==> src/rtl/op_pkg.sv <==
// op_pkg: shared widths, field offsets and result packing for the operator capture stage.
package op_pkg;
    localparam int RES_W  = 19;
    localparam int A_W    = 4;
    localparam int Y4_W   = 8;
    localparam int Y5_W   = 5;
    localparam int Y1_LSB = 0;
    localparam int Y2_LSB = 1;
    localparam int Y3_LSB = 2;
    localparam int Y4_LSB = 6;
    localparam int Y5_LSB = 14;

    function automatic logic [RES_W-1:0] pack_result(
        input logic            y1,
        input logic            y2,
        input logic [A_W-1:0]  y3,
        input logic [Y4_W-1:0] y4,
        input logic [Y5_W-1:0] y5
    );
        logic [RES_W-1:0] w;
        w                  = '0;
        w[Y1_LSB]          = y1;
        w[Y2_LSB]          = y2;
        w[Y3_LSB +: A_W]   = y3;
        w[Y4_LSB +: Y4_W]  = y4;
        w[Y5_LSB +: Y5_W]  = y5;
        return w;
    endfunction
endpackage

==> src/rtl/op_fifo.sv <==
// op_fifo: show-ahead synchronous FIFO; head word is visible on o_rd_data whenever o_rd_valid.
module op_fifo #(
    parameter int WIDTH = 19,
    parameter int DEPTH = 4
) (
    input  logic                     clk,
    input  logic                     rst_n,
    input  logic                     i_wr_valid,
    output logic                     o_wr_ready,
    input  logic [WIDTH-1:0]         i_wr_data,
    output logic                     o_rd_valid,
    input  logic                     i_rd_ready,
    output logic [WIDTH-1:0]         o_rd_data,
    output logic [$clog2(DEPTH):0]   o_fill
);
    localparam int AW = $clog2(DEPTH);
    localparam logic [AW:0] FULL = (AW+1)'(DEPTH);

    logic [WIDTH-1:0] r_mem [DEPTH];
    logic [AW-1:0]    r_wr_ptr;
    logic [AW-1:0]    r_rd_ptr;
    logic [AW:0]      r_fill;
    logic             w_push;
    logic             w_pop;

    assign o_wr_ready = r_fill != FULL;
    assign o_rd_valid = r_fill != '0;
    assign w_push     = i_wr_valid && o_wr_ready;
    assign w_pop      = i_rd_ready && o_rd_valid;
    assign o_rd_data  = o_rd_valid ? r_mem[r_rd_ptr] : '0;
    assign o_fill     = r_fill;

    always_ff @(posedge clk or negedge rst_n) begin
        if (!rst_n) begin
            r_wr_ptr <= '0;
            r_rd_ptr <= '0;
            r_fill   <= '0;
            for (int i = 0; i < DEPTH; i++) r_mem[i] <= '0;
        end else begin
            if (w_push) begin
                r_mem[r_wr_ptr] <= i_wr_data;
                r_wr_ptr        <= r_wr_ptr + 1'b1;
            end
            if (w_pop) r_rd_ptr <= r_rd_ptr + 1'b1;
            if (w_push != w_pop) r_fill <= w_push ? r_fill + 1'b1 : r_fill - 1'b1;
        end
    end
endmodule

==> src/rtl/op_result_capture.sv <==
// op_result_capture: packs y1..y5 into a FIFO and keeps saturating capture statistics
// plus a sticky check that y4 is a true {a,a} replication.
module op_result_capture
    import op_pkg::*;
#(
    parameter int DEPTH = 4,
    parameter int CNT_W = 8
) (
    input  logic                     clk,
    input  logic                     rst_n,
    input  logic                     cap_valid,
    output logic                     cap_ready,
    input  logic                     y1,
    input  logic                     y2,
    input  logic [A_W-1:0]           y3,
    input  logic [Y4_W-1:0]          y4,
    input  logic [Y5_W-1:0]          y5,
    output logic                     rd_valid,
    input  logic                     rd_ready,
    output logic [RES_W-1:0]         rd_data,
    output logic [$clog2(DEPTH):0]   fill,
    output logic [CNT_W-1:0]         cap_count,
    output logic [CNT_W-1:0]         le_count,
    output logic                     rep_err,
    input  logic                     clr
);
    logic [RES_W-1:0] w_word;
    logic             w_push;
    logic             w_mis;
    logic [CNT_W-1:0] w_cap_base;
    logic [CNT_W-1:0] w_le_base;
    logic [CNT_W-1:0] r_cap;
    logic [CNT_W-1:0] r_le;
    logic             r_rep;

    assign w_word     = pack_result(y1, y2, y3, y4, y5);
    assign w_push     = cap_valid && cap_ready;
    assign w_mis      = y4[Y4_W-1:A_W] != y4[A_W-1:0];
    // clr and a coincident push merge: the push counts on top of the cleared value
    assign w_cap_base = clr ? '0 : r_cap;
    assign w_le_base  = clr ? '0 : r_le;

    op_fifo #(.WIDTH(RES_W), .DEPTH(DEPTH)) u_fifo (
        .clk        (clk),
        .rst_n      (rst_n),
        .i_wr_valid (cap_valid),
        .o_wr_ready (cap_ready),
        .i_wr_data  (w_word),
        .o_rd_valid (rd_valid),
        .i_rd_ready (rd_ready),
        .o_rd_data  (rd_data),
        .o_fill     (fill)
    );

    always_ff @(posedge clk or negedge rst_n) begin
        if (!rst_n) begin
            r_cap <= '0;
            r_le  <= '0;
            r_rep <= 1'b0;
        end else begin
            r_cap <= w_cap_base + CNT_W'(w_push && !(&w_cap_base));
            r_le  <= w_le_base + CNT_W'(w_push && y1 && !(&w_le_base));
            r_rep <= (r_rep && !clr) || (w_push && w_mis);
        end
    end

    assign cap_count = r_cap;
    assign le_count  = r_le;
    assign rep_err   = r_rep;
endmodule

==> config.mk <==
export PLATFORM = ihp-sg13g2
export DESIGN_NAME = op_result_capture
export DESIGN_NICKNAME = d
export VERILOG_FILES = /design/src/rtl/op_pkg.sv /design/src/rtl/op_fifo.sv /design/src/rtl/op_result_capture.sv
export SDC_FILE = /design/constraint.sdc
export NUM_CORES = 1
export LEC_CHECK = 0
export ABC_AREA = 1
export BUFFER_PORTS_ARGS = -buffer_cell sg13g2_buf_4
export CAP_MARGIN = 20
export CORE_ASPECT_RATIO = 1.5
export CORE_MARGIN = 20
export CORE_UTILIZATION = 59
export CTS_BUF_LIST = sg13g2_buf_8
export DETAILED_ROUTE_END_ITERATION = 8
export PLACE_DENSITY = 0.8
export SLEW_MARGIN = 5
export SYNTH_ARGS = -nofsm -noshare
export SYNTH_HDL_FRONTEND = slang
export SYNTH_SLANG_ARGS = --single-unit
==> constraint.sdc <==
create_clock -name clk -period 1.4 [get_ports clk]
set_clock_uncertainty 0.2 [all_clocks]
set_input_delay 0.14 -clock clk [delete_from_list [all_inputs] [get_ports clk]]
set_output_delay 0.14 -clock clk [all_outputs]
set_load 0.01 [all_outputs]
==> results.json, run 1 <==
{
  "ys_seq_area_frac": 0.563,
  "cts-buffers-inserted": 17,
  "insertion_delay_ps": 230,
  "clock_sinks": 100,
  "crit_fanout": 8,
  "finalSetupViolCount": 0,
  "leakage_nw": 274,
  "grt-ovfl-total": 0,
  "peakVddDrop_mv": 10.1,
  "clockBufferDepth": 2,
  "period_share": 0.975,
  "nFillCells": 530,
  "vias": 4396,
  "synth_seq_cells": 100,
  "wl_per_cell_um": 25.0,
  "fp.dieW_um": 139,
  "io_pins": 65,
  "tightestPinTransition_ps": 214,
  "worst_slack_ps": 34.9,
  "core-area_sq_um": 14200,
  "critPathLaunch": "u_fifo.r_rd_ptr[0]",
  "antenna_found_initial": 0,
  "timing.rr.end": "cap_count[7]",
  "max_freq_ghz": 0.733,
  "syn_area_per_cell_sq_um": 15.8,
  "hold_viol_final": 0,
  "grt_setup_unrepaired": "true",
  "dp_slack_ps": -25.3,
  "crit_arrival_ps": 1030,
  "die_h_um": 189,
  "drv_cap": 0,
  "floorplan.die_area_sq_um": 26200,
  "drv_fanout": 1,
  "ant_nets": 0,
  "drive_gt1_frac": 0.223,
  "gp_congestion": 0.534,
  "path_class": "reg2out",
  "r2r-start": "u_fifo.o_fill[1]",
  "grt_max_degree": 17,
  "syn_nets": 576,
  "crit_end": "rd_data[15]",
  "drt_wl_total_um": 18400,
  "maxSlewViolCount": 0,
  "violations": "max-fanout violations",
  "relSlewSlack": 0.915,
  "cts_tree": "built",
  "outcome": "finished with violations",
  "port_buffers": 64,
  "cts_root_buffer": "buf_8",
  "routed_via_density": 5.96,
  "syn_area_sq_um": 8690,
  "worst_setup_path_start_kind": "flip-flop",
  "grt_pass1_vias": 4223,
  "powerDensity_nw_per_um2": 1030,
  "worst_hold_path_type": "in2reg",
  "fin_tns_setup_ps": 0,
  "yosys_warnings": 1,
  "drtPass1Iterations": 4,
  "dp_hpwl_um": 13300,
  "n_antenna_cell": 0,
  "ys_types": 22,
  "drt-initial-drc-count": 262,
  "reg2reg_slack_ps": 30,
  "finalNetCount": 751,
  "fin_crit_ps": 1370,
  "start_util": 0.612,
  "worstRegToRegCells": 9,
  "worstSetupEndpointType": "output pin",
  "grtUsageTotal": 0.0951,
  "h-tree-depth": 4,
  "grt_pass1_wl_um": 27900,
  "row_count": 38,
  "clk_pin_slew_ps": 30,
  "post-route-drc-count": 0,
  "crit_required_ps": 1060,
  "taps": 0,
  "synth_flop_cell": "dfrbpq_1",
  "synth_cells": 552,
  "syn_to_final_growth_pct": 32.0
}
through the flow:
stage | cells | util | total power, mW | hold WS (ps) | instance area [sq um]
2_1_floorplan | 552 | - | 7.79 | 37.0 | 8690
3_3_place_gp | 668 | 0.714 | 9.43 | 73.5 | 10100
3_5_place_dp | 668 | 0.714 | 9.58 | 77.7 | 10100
4_1_cts | 726 | 0.784 | 11.4 | 31.9 | 11100
5_1_grt | 737 | 0.808 | 12.4 | 82.3 | 11500
6_report | 737 | 0.808 | 11.8 | 72.8 | 11500
synthesized netlist by cell type (2+ instances only):
master / count / area [sq um]
a21oi_1: 45 / 408
buf_2: 10 / 90.7
xor2_1: 6 / 87.1
dfrbpq_1: 100 / 4900
nand2_1: 103 / 748
nand2b_1: 38 / 345
nand2_2: 2 / 21.8
nor2b_1: 11 / 99.8
inv_2: 3 / 21.8
o21ai_1: 99 / 898
xnor2_1: 12 / 174
buf_4: 2 / 29.0
nand3_1: 34 / 308
nor2_1: 9 / 65.3
buf_1: 20 / 145
inv_1: 52 / 283
layer usage:
metal	GRT usage	routed length [um]	up-vias
Metal4	0.00334	732	0
Metal5	0	0	-
Metal2	0.272	10800	2029
Metal1	-	-	2239
Metal3	0.124	6870	128
logic make-up (layout without fill, tap and decap cells):
logic type	Yosys count	in the layout	synth area share
compound gates	146	146	0.153
xor+xnor	18	18	0.0301
simple gates	201	201	0.188
buf+inv	87	272	0.0655
flops	100	100	0.563
layout by cell type (no fill, tap or decap), types with 8 or more instances in the layout:
cell           count
buf_4             76
o21ai_1           99
buf_8             28
nand2b_1          38
dfrbpq_1          95
buf_2             23
nor2b_1            9
inv_1             61
nand3_1           34
xnor2_1           12
a21oi_2           15
nor2_1             8
a21oi_1           30
buf_1             49
dlygate4sd3_1     27
nand2_1          102
worst min path at each step:
stage,startpoint,to,slack (ps),cells after the start
global route,clr,cap_count[5],80,4
detailed placement,u_fifo.r_mem[42],u_fifo.r_mem[42],80,2
finish,clr,le_count[0],70,5
CTS,clr,cap_count[5],30,4
global placement,u_fifo.r_mem[52],u_fifo.r_mem[52],70,2
floorplan,rst_n,cap_count[0],40,0
flip-flops by register name (all words and copies together) (netlist names):
signal,count
u_fifo.r_mem,76
le_count,8
u_fifo.r_rd_ptr,2
u_fifo.o_fill,3
rep_err,1
u_fifo.r_wr_ptr,2
cap_count,8
final cells by class:
type / count / area, sq um / area share
Multi-Input combinational cell: 365 / 3330 / 0.290
Sequential cell: 100 / 4910 / 0.428
Clock inverter: 12 / 65.3 / 0.00569
Inverter: 55 / 318 / 0.0277
Clock buffer: 17 / 401 / 0.0349
Timing Repair Buffer: 188 / 2460 / 0.214
critical path: stages (launching register included):
cell	delay (ps)
dfrbpq_2	210
inv_4	50
buf_8	90
buf_4	100
a21oi_2	80
o21ai_1	60
a21oi_1	90
buf_4	110
where the power goes:
| group | internal (mW) | switching [mW] | total, mW |
|---|---|---|---|
| clock | 0.911 | 0.704 | 1.62 |
| sequential | 5.45 | 0.403 | 5.85 |
| combinational | 2.22 | 2.13 | 4.34 |
| total | 8.58 | 3.23 | 11.8 |
what timing repair did:
item | in CTS | in global routing
gates resized for setup | 24 | 46
hold buffers | 26 | 2
endpoints found under the hold margin | 90 | 2
endpoints found under the setup margin | 22 | 86
setup buffers | 3 | 12
pin swaps | 2 | 24
Power figures use the tool's default switching activity.
==> run 2: changes to the inputs <==
--- a/config.mk
+++ b/config.mk
@@ -5,7 +5,6 @@
 export SDC_FILE = /design/constraint.sdc
 export NUM_CORES = 1
 export LEC_CHECK = 0
-export ABC_AREA = 1
 export BUFFER_PORTS_ARGS = -buffer_cell sg13g2_buf_4
 export CAP_MARGIN = 20
 export CORE_ASPECT_RATIO = 1.5
@@ -13,7 +12,7 @@
 export CORE_UTILIZATION = 59
 export CTS_BUF_LIST = sg13g2_buf_8
 export DETAILED_ROUTE_END_ITERATION = 8
-export PLACE_DENSITY = 0.8
+export PLACE_DENSITY = 0.79
 export SLEW_MARGIN = 5
 export SYNTH_ARGS = -nofsm -noshare
 export SYNTH_HDL_FRONTEND = slang
==> run 2 against run 1 <==
The flow still finishes with violations (max-fanout violations). Area after synthesis up 1.9%. Utilization down 5.7 points. Critical path depth down 2. Count of clock-buffer cells in the layout unchanged. Die area up 1.4%. Clock power about the same. Cell area down 6.1%. Wire length down 15%. Setup slack worse by 15 ps. Register-to-register slack better by 70 ps.
==> results.json, run 2 <==
{
  "whs_ps": 29.1,
  "synth_cells": 356,
  "grt_max_degree": 17,
  "p_clk_frac": 0.139,
  "vias": 3202,
  "routed_via_density": 6.33,
  "antenna_found_initial": 0,
  "grtUsageTotal": 0.0835,
  "yosys_warnings": 1,
  "clockBufferDepth": 2,
  "worst_setup_path_start_kind": "flip-flop",
  "internal_power_mw": 9.09,
  "wl_per_cell_um": 30.9,
  "maxSlewViolCount": 0,
  "finalNetCount": 520,
  "top_register": "u_fifo.r_mem",
  "path_cells": "buf_8 -> buf_4 -> mux4_1 -> nor2b_2 -> buf_4",
  "syn_area_per_cell_sq_um": 24.9,
  "outcome": "finished with violations",
  "violations": "max-fanout violations",
  "crit_family": "buffers and inverters",
  "synth_seq_cells": 100,
  "syn_nets": 380,
  "synth_flop_cell": "dfrbpq_1",
  "cts-buffers-inserted": 17,
  "gp_congestion": 0.524,
  "post-route-drc-count": 0,
  "ys_types": 33,
  "power.total_mw": 11.6,
  "clk_pin_slew_ps": 30,
  "crit_required_ps": 1060,
  "netlist_top_cells_area": "dfrbpq_1 (55%), mux2_1 (14%), mux4_1 (8.2%)",
  "relSlewSlack": 0.905,
  "synth.most_common_cell": "dfrbpq_1",
  "stdcell_count": 506,
  "insertion_delay_ps": 230,
  "grt_pass1_vias": 3493,
  "drive_gt1_frac": 0.257,
  "n_antenna_cell": 0,
  "port_buffers": 64,
  "drt_wl_total_um": 15600,
  "grt_pass1_wl_um": 24600,
  "fp.dieW_um": 140,
  "taps": 0,
  "crit_fanout": 5,
  "critPathLaunch": "u_fifo.r_rd_ptr[0]",
  "drt-initial-drc-count": 195,
  "yosys.area.top_type": "dfrbpq_1",
  "fin_tns_setup_ps": 0,
  "worst_hold_path_type": "in2reg",
  "max_stage_delay_ps": 240,
  "h-tree-depth": 4,
  "floorplan.die_area_sq_um": 26600,
  "tightestPinTransition_ps": 239,
  "cts_tree": "built",
  "powerDensity_nw_per_um2": 1080,
  "ys_seq_area_frac": 0.553,
  "placedCellCount": 450,
  "row_count": 38,
  "syn_area_sq_um": 8860,
  "r2r-start": "u_fifo.o_fill[0]",
  "power_frac_seq": 0.516,
  "largest_register_ffs": 76,
  "fin_crit_ps": 1380,
  "max_freq_ghz": 0.725,
  "synthTopCellsByCount": "dfrbpq_1 (100), mux2_1 (70), nor2b_1 (25)",
  "layout_common_cells": "dfrbpq_1 (97), mux2_1 (70), buf_4 (70)",
  "layout_commonest_cell": "dfrbpq_1",
  "leakage_nw": 322,
  "dp_hpwl_um": 11700,
  "cp_slowest_cell": "mux4_1",
  "power_frac_comb": 0.345,
  "finalSetupViolCount": 0,
  "drv_fanout": 1,
  "start_util": 0.618,
  "hold_viol_final": 0,
  "cp_common_cell": "buf_4",
  "p_sw_frac": 0.219,
  "drtPass1Iterations": 4,
  "synth.top_cell.area_share": 0.553,
  "peakVddDrop_mv": 7.55,
  "crit_arrival_ps": 1040,
  "clock_sinks": 100,
  "drv_cap": 0,
  "worstSetupEndpointType": "output pin",
  "die_h_um": 190,
  "syn_to_final_growth_pct": 21.7,
  "grt-ovfl-total": 0,
  "worst-path-buf-inv": 3,
  "ant_nets": 0,
  "io_pins": 65,
  "grt_setup_unrepaired": "true",
  "cts_root_buffer": "buf_8",
  "holdCritStartpoint": "cap_valid",
  "power.switching_mw": 2.54,
  "period_share": 0.986,
  "path_class": "reg2out",
  "core-area_sq_um": 14300
}
run 2: changes by cell type after synthesis, sizes merged, moves of 19 or more:
cell	before	now
nand2	105	8
inv	55	12
mux2	0	79
a21oi	45	15
nand3	34	11
mux4	0	19
nand2b	38	3
o21ai	99	4
run 2: power by group through the flow:
| stage | Combinational [mW] | Sequential, mW | Clock [mW] |
|---|---|---|---|
| 2_1_floorplan | 2.72 | 5.85 | 0 |
| 3_3_place_gp | 3.71 | 5.99 | 0 |
| 6_report | 4.01 | 6.00 | 1.61 |
| 3_5_place_dp | 3.77 | 6.03 | 0 |
| 5_1_grt | 4.30 | 6.10 | 1.73 |
| 4_1_cts | 3.95 | 6.00 | 1.64 |
run 2: through the flow:
stage          setup slack [ps]  cell area (sq um)   util
6_report                   19.9              10800  0.752
5_1_grt                   -21.9              10800  0.752
4_1_cts                    5.83              10700  0.746
3_5_place_dp               85.5               9810  0.684
3_3_place_gp                107               9810  0.684
2_1_floorplan              32.9               8860      -
run 2: final cells by class:
type                    count  area, sq um
multi-input cells         219         3440
clock inverters            12         65.3
fillers                   550         3560
repair buffers            146         1900
inverters                  12         65.3
flip-flops and latches    100         4900
clock buffers              17          401
run 2: worst min-delay path, stage by stage:
cell and delay, ps:
buf_4 70, nor2_1 60, a22oi_1 60, nand2_1 40
o21ai_1 50
run 2: routing by layer:
| layer | vias up | wire [um] | GRT usage |
|---|---|---|---|
| Metal3 | 47 | 5930 | 0.111 |
| Metal2 | 1473 | 9410 | 0.231 |
| Metal1 | 1682 | - | - |
| Metal5 | - | 0 | 0 |
| Metal4 | 0 | 276 | 0.00697 |
run 2: worst paths after layout:
| check | to | slack, ps | depth (start not counted) |
|---|---|---|---|
| max | rd_data[6] | 20 | 5 |
| max in group asynchronous | u_fifo.r_mem[74] | 320 | 4 |
| min reg2reg | u_fifo.r_mem[43] | 120 | 1 |
| max reg2reg | u_fifo.r_mem[60] | 100 | 5 |
| min | u_fifo.o_fill[1] | 30 | 5 |
| min in group asynchronous | u_fifo.r_mem[13] | 370 | 3 |
run 2: timing repair:
action | CTS | global route
hold buffers | 21 | 1
resized for setup | 10 | 14
setup buffers | 5 | 0
gates cloned | 0 | 0
hold endpoints to repair | 88 | 2
setup endpoints to repair | 16 | 20
run 2: logic make-up after synthesis:
kind of cell,after synthesis,synth area share
AOI/OAI and AO/OA,26,0.0311
DFF,100,0.553
and+or+nand+nor,84,0.0912
buffers and inverters,37,0.0612
xor gates and xnor gates,11,0.0180
muxes,98,0.245
==> run 3: changes to the inputs <==
--- a/config.mk
+++ b/config.mk
@@ -8,7 +8,6 @@
 export BUFFER_PORTS_ARGS = -buffer_cell sg13g2_buf_4
 export CAP_MARGIN = 20
 export CORE_ASPECT_RATIO = 1.5
-export CORE_MARGIN = 20
 export CORE_UTILIZATION = 59
 export CTS_BUF_LIST = sg13g2_buf_8
 export DETAILED_ROUTE_END_ITERATION = 8
==> constraint.sdc (replaced) <==
create_clock -name clk -period 1.4 [get_ports clk]
set_clock_uncertainty 0.2 [all_clocks]
set_input_delay 0.35 -clock clk [delete_from_list [all_inputs] [get_ports clk]]
set_output_delay 0.35 -clock clk [all_outputs]
set_load 0.01 [all_outputs]
==> run 3 against run 2 <==
Via count down 0.16%. Die area down 6.1%. Count of clock-buffer cells in the layout is the same. Utilization shrank 3.0 points. Sequential cell count is the same. The flow finishes with violations (max-fanout violations, negative setup slack). Highest routed layer unchanged. Critical endpoint is now rd_data[13].
==> results.json, run 3 (synthesis gave the netlist of run 2 again) <==
{
  "vias": 3197,
  "tightestPinTransition_ps": 222,
  "drt_wl_total_um": 14900,
  "holdBufCountCts": 0,
  "drv_fanout": 1,
  "port_buffers": 64,
  "top_register": "u_fifo.r_mem",
  "grt_max_degree": 17,
  "drtPass1Iterations": 4,
  "dpl_cell_area_sq_um": 9860,
  "drive_gt1_frac": 0.313,
  "worstSetupEndpointType": "output pin",
  "finalNetCount": 500,
  "clock_sinks": 100,
  "row_count": 39,
  "routed_via_density": 6.58,
  "grt_pass1_wl_um": 23500,
  "critPathLaunch": "u_fifo.r_rd_ptr[0]",
  "taps": 0,
  "r2r-start": "u_fifo.o_fill[0]",
  "io_pins": 65,
  "leakage_nw": 346,
  "h-tree-depth": 4,
  "grt_pass1_vias": 3415,
  "fin_area_sq_um": 10600,
  "ant_nets": 0,
  "fin_tns_setup_ps": -2200,
  "hold_viol_final": 0,
  "dp_slack_ps": -39.0,
  "start_util": 0.605,
  "dp_hpwl_um": 11300,
  "layout_common_cells": "dfrbpq_1 (98), buf_4 (76), mux2_1 (70)",
  "insertion_delay_ps": 230,
  "wl_per_cell_um": 30.7,
  "antenna_found_initial": 0,
  "syn_to_final_growth_pct": 19.3,
  "crit_required_ps": 850,
  "final_core_util": 0.721,
  "clk_pin_slew_ps": 30,
  "worstRegToRegCells": 8,
  "crit_arrival_ps": 1000,
  "crit_fanout": 7,
  "max_stage_delay_ps": 240,
  "crit_end": "rd_data[13]",
  "violations": "max-fanout violations, negative setup slack",
  "worst_setup_path_start_kind": "flip-flop",
  "maxSlewViolCount": 0,
  "drv_cap": 0,
  "fp.dieW_um": 135,
  "n_antenna_cell": 0,
  "reg2reg_slack_ps": 40,
  "path_class": "reg2out",
  "peakVddDrop_mv": 16.9,
  "max_freq_ghz": 0.647,
  "post-route-drc-count": 0,
  "clockBufferDepth": 2,
  "path_cells": "buf_8 -> mux4_1 -> nor2b_2 -> buf_4",
  "largest_register_ffs": 76,
  "cts_root_buffer": "buf_8",
  "powerDensity_nw_per_um2": 1110,
  "relSlewSlack": 0.912,
  "worst_slack_ps": -146,
  "gp_congestion": 0.494,
  "fin_crit_ps": 1550,
  "floorplan.die_area_sq_um": 25000,
  "finalSetupViolCount": 20,
  "holdCritStartpoint": "rep_err",
  "period_share": 1.10,
  "outcome": "finished with violations",
  "core-area_sq_um": 14600,
  "drt-initial-drc-count": 171,
  "layout_commonest_cell": "dfrbpq_1",
  "worst_hold_path_type": "reg2reg",
  "grtUsageTotal": 0.0858,
  "cts_tree": "built",
  "cts-buffers-inserted": 17,
  "timing.rr.end": "u_fifo.r_mem[66]",
  "grt-ovfl-total": 0,
  "grt_setup_unrepaired": "true",
  "cp_slowest_cell": "mux4_1",
  "die_h_um": 185
}
[run 3: area by class of cell]
cell class,count,area (sq um)
Clock inverter,12,65.3
Clock buffer,17,401
Timing Repair Buffer,126,1660
Fill cell,607,4080
Multi-Input combinational cell,219,3460
Sequential cell,100,4900
Inverter,12,70.8
[run 3: worst max-delay path, delay by kind of cell, from the launching register on]
| kind | cells | cell delay, ps |
|---|---|---|
| flip-flops | 1 | 220 |
| multiplexers | 1 | 240 |
| buffers and inverters | 2 | 200 |
| AND/OR/NAND/NOR | 1 | 90 |
[run 3: power breakdown]
group	internal, mW	switching [mW]
Sequential	5.53	0.455
Combinational	2.73	1.38
Clock	0.911	0.706
Total	9.17	2.54
[run 3: metrics by stage]
stage          hold WS (ps)  instances  power [mW]
3_3_place_gp           94.6        448        9.73
2_1_floorplan          93.2        356        8.57
5_1_grt                93.1        486        12.3
4_1_cts                 102        484        11.6
6_report               99.8        486        11.7
3_5_place_dp           94.8        448        9.81
[run 3: routing by layer]
layer   track usage  vias up  wire, um
Metal1            -     1636         -
Metal2        0.226     1483      8540
Metal3        0.122       78      5870
Metal4      0.00703        0       502
Metal5            0        -         0
[run 3: worst min path at each step]
stage | to | slack [ps] | depth (start not counted)
after global placement | rep_err | 90 | 2
after detailed placement | rep_err | 90 | 2
final | rep_err | 100 | 2
after CTS | u_fifo.r_mem[2] | 100 | 2
after floorplan | rep_err | 90 | 2
after global routing | u_fifo.r_mem[42] | 90 | 2
[run 3: what timing repair did]
action	in CTS	in global routing
resized for setup	20	16
setup buffers	7	2
pin swaps	2	2
setup endpoints to repair	22	102
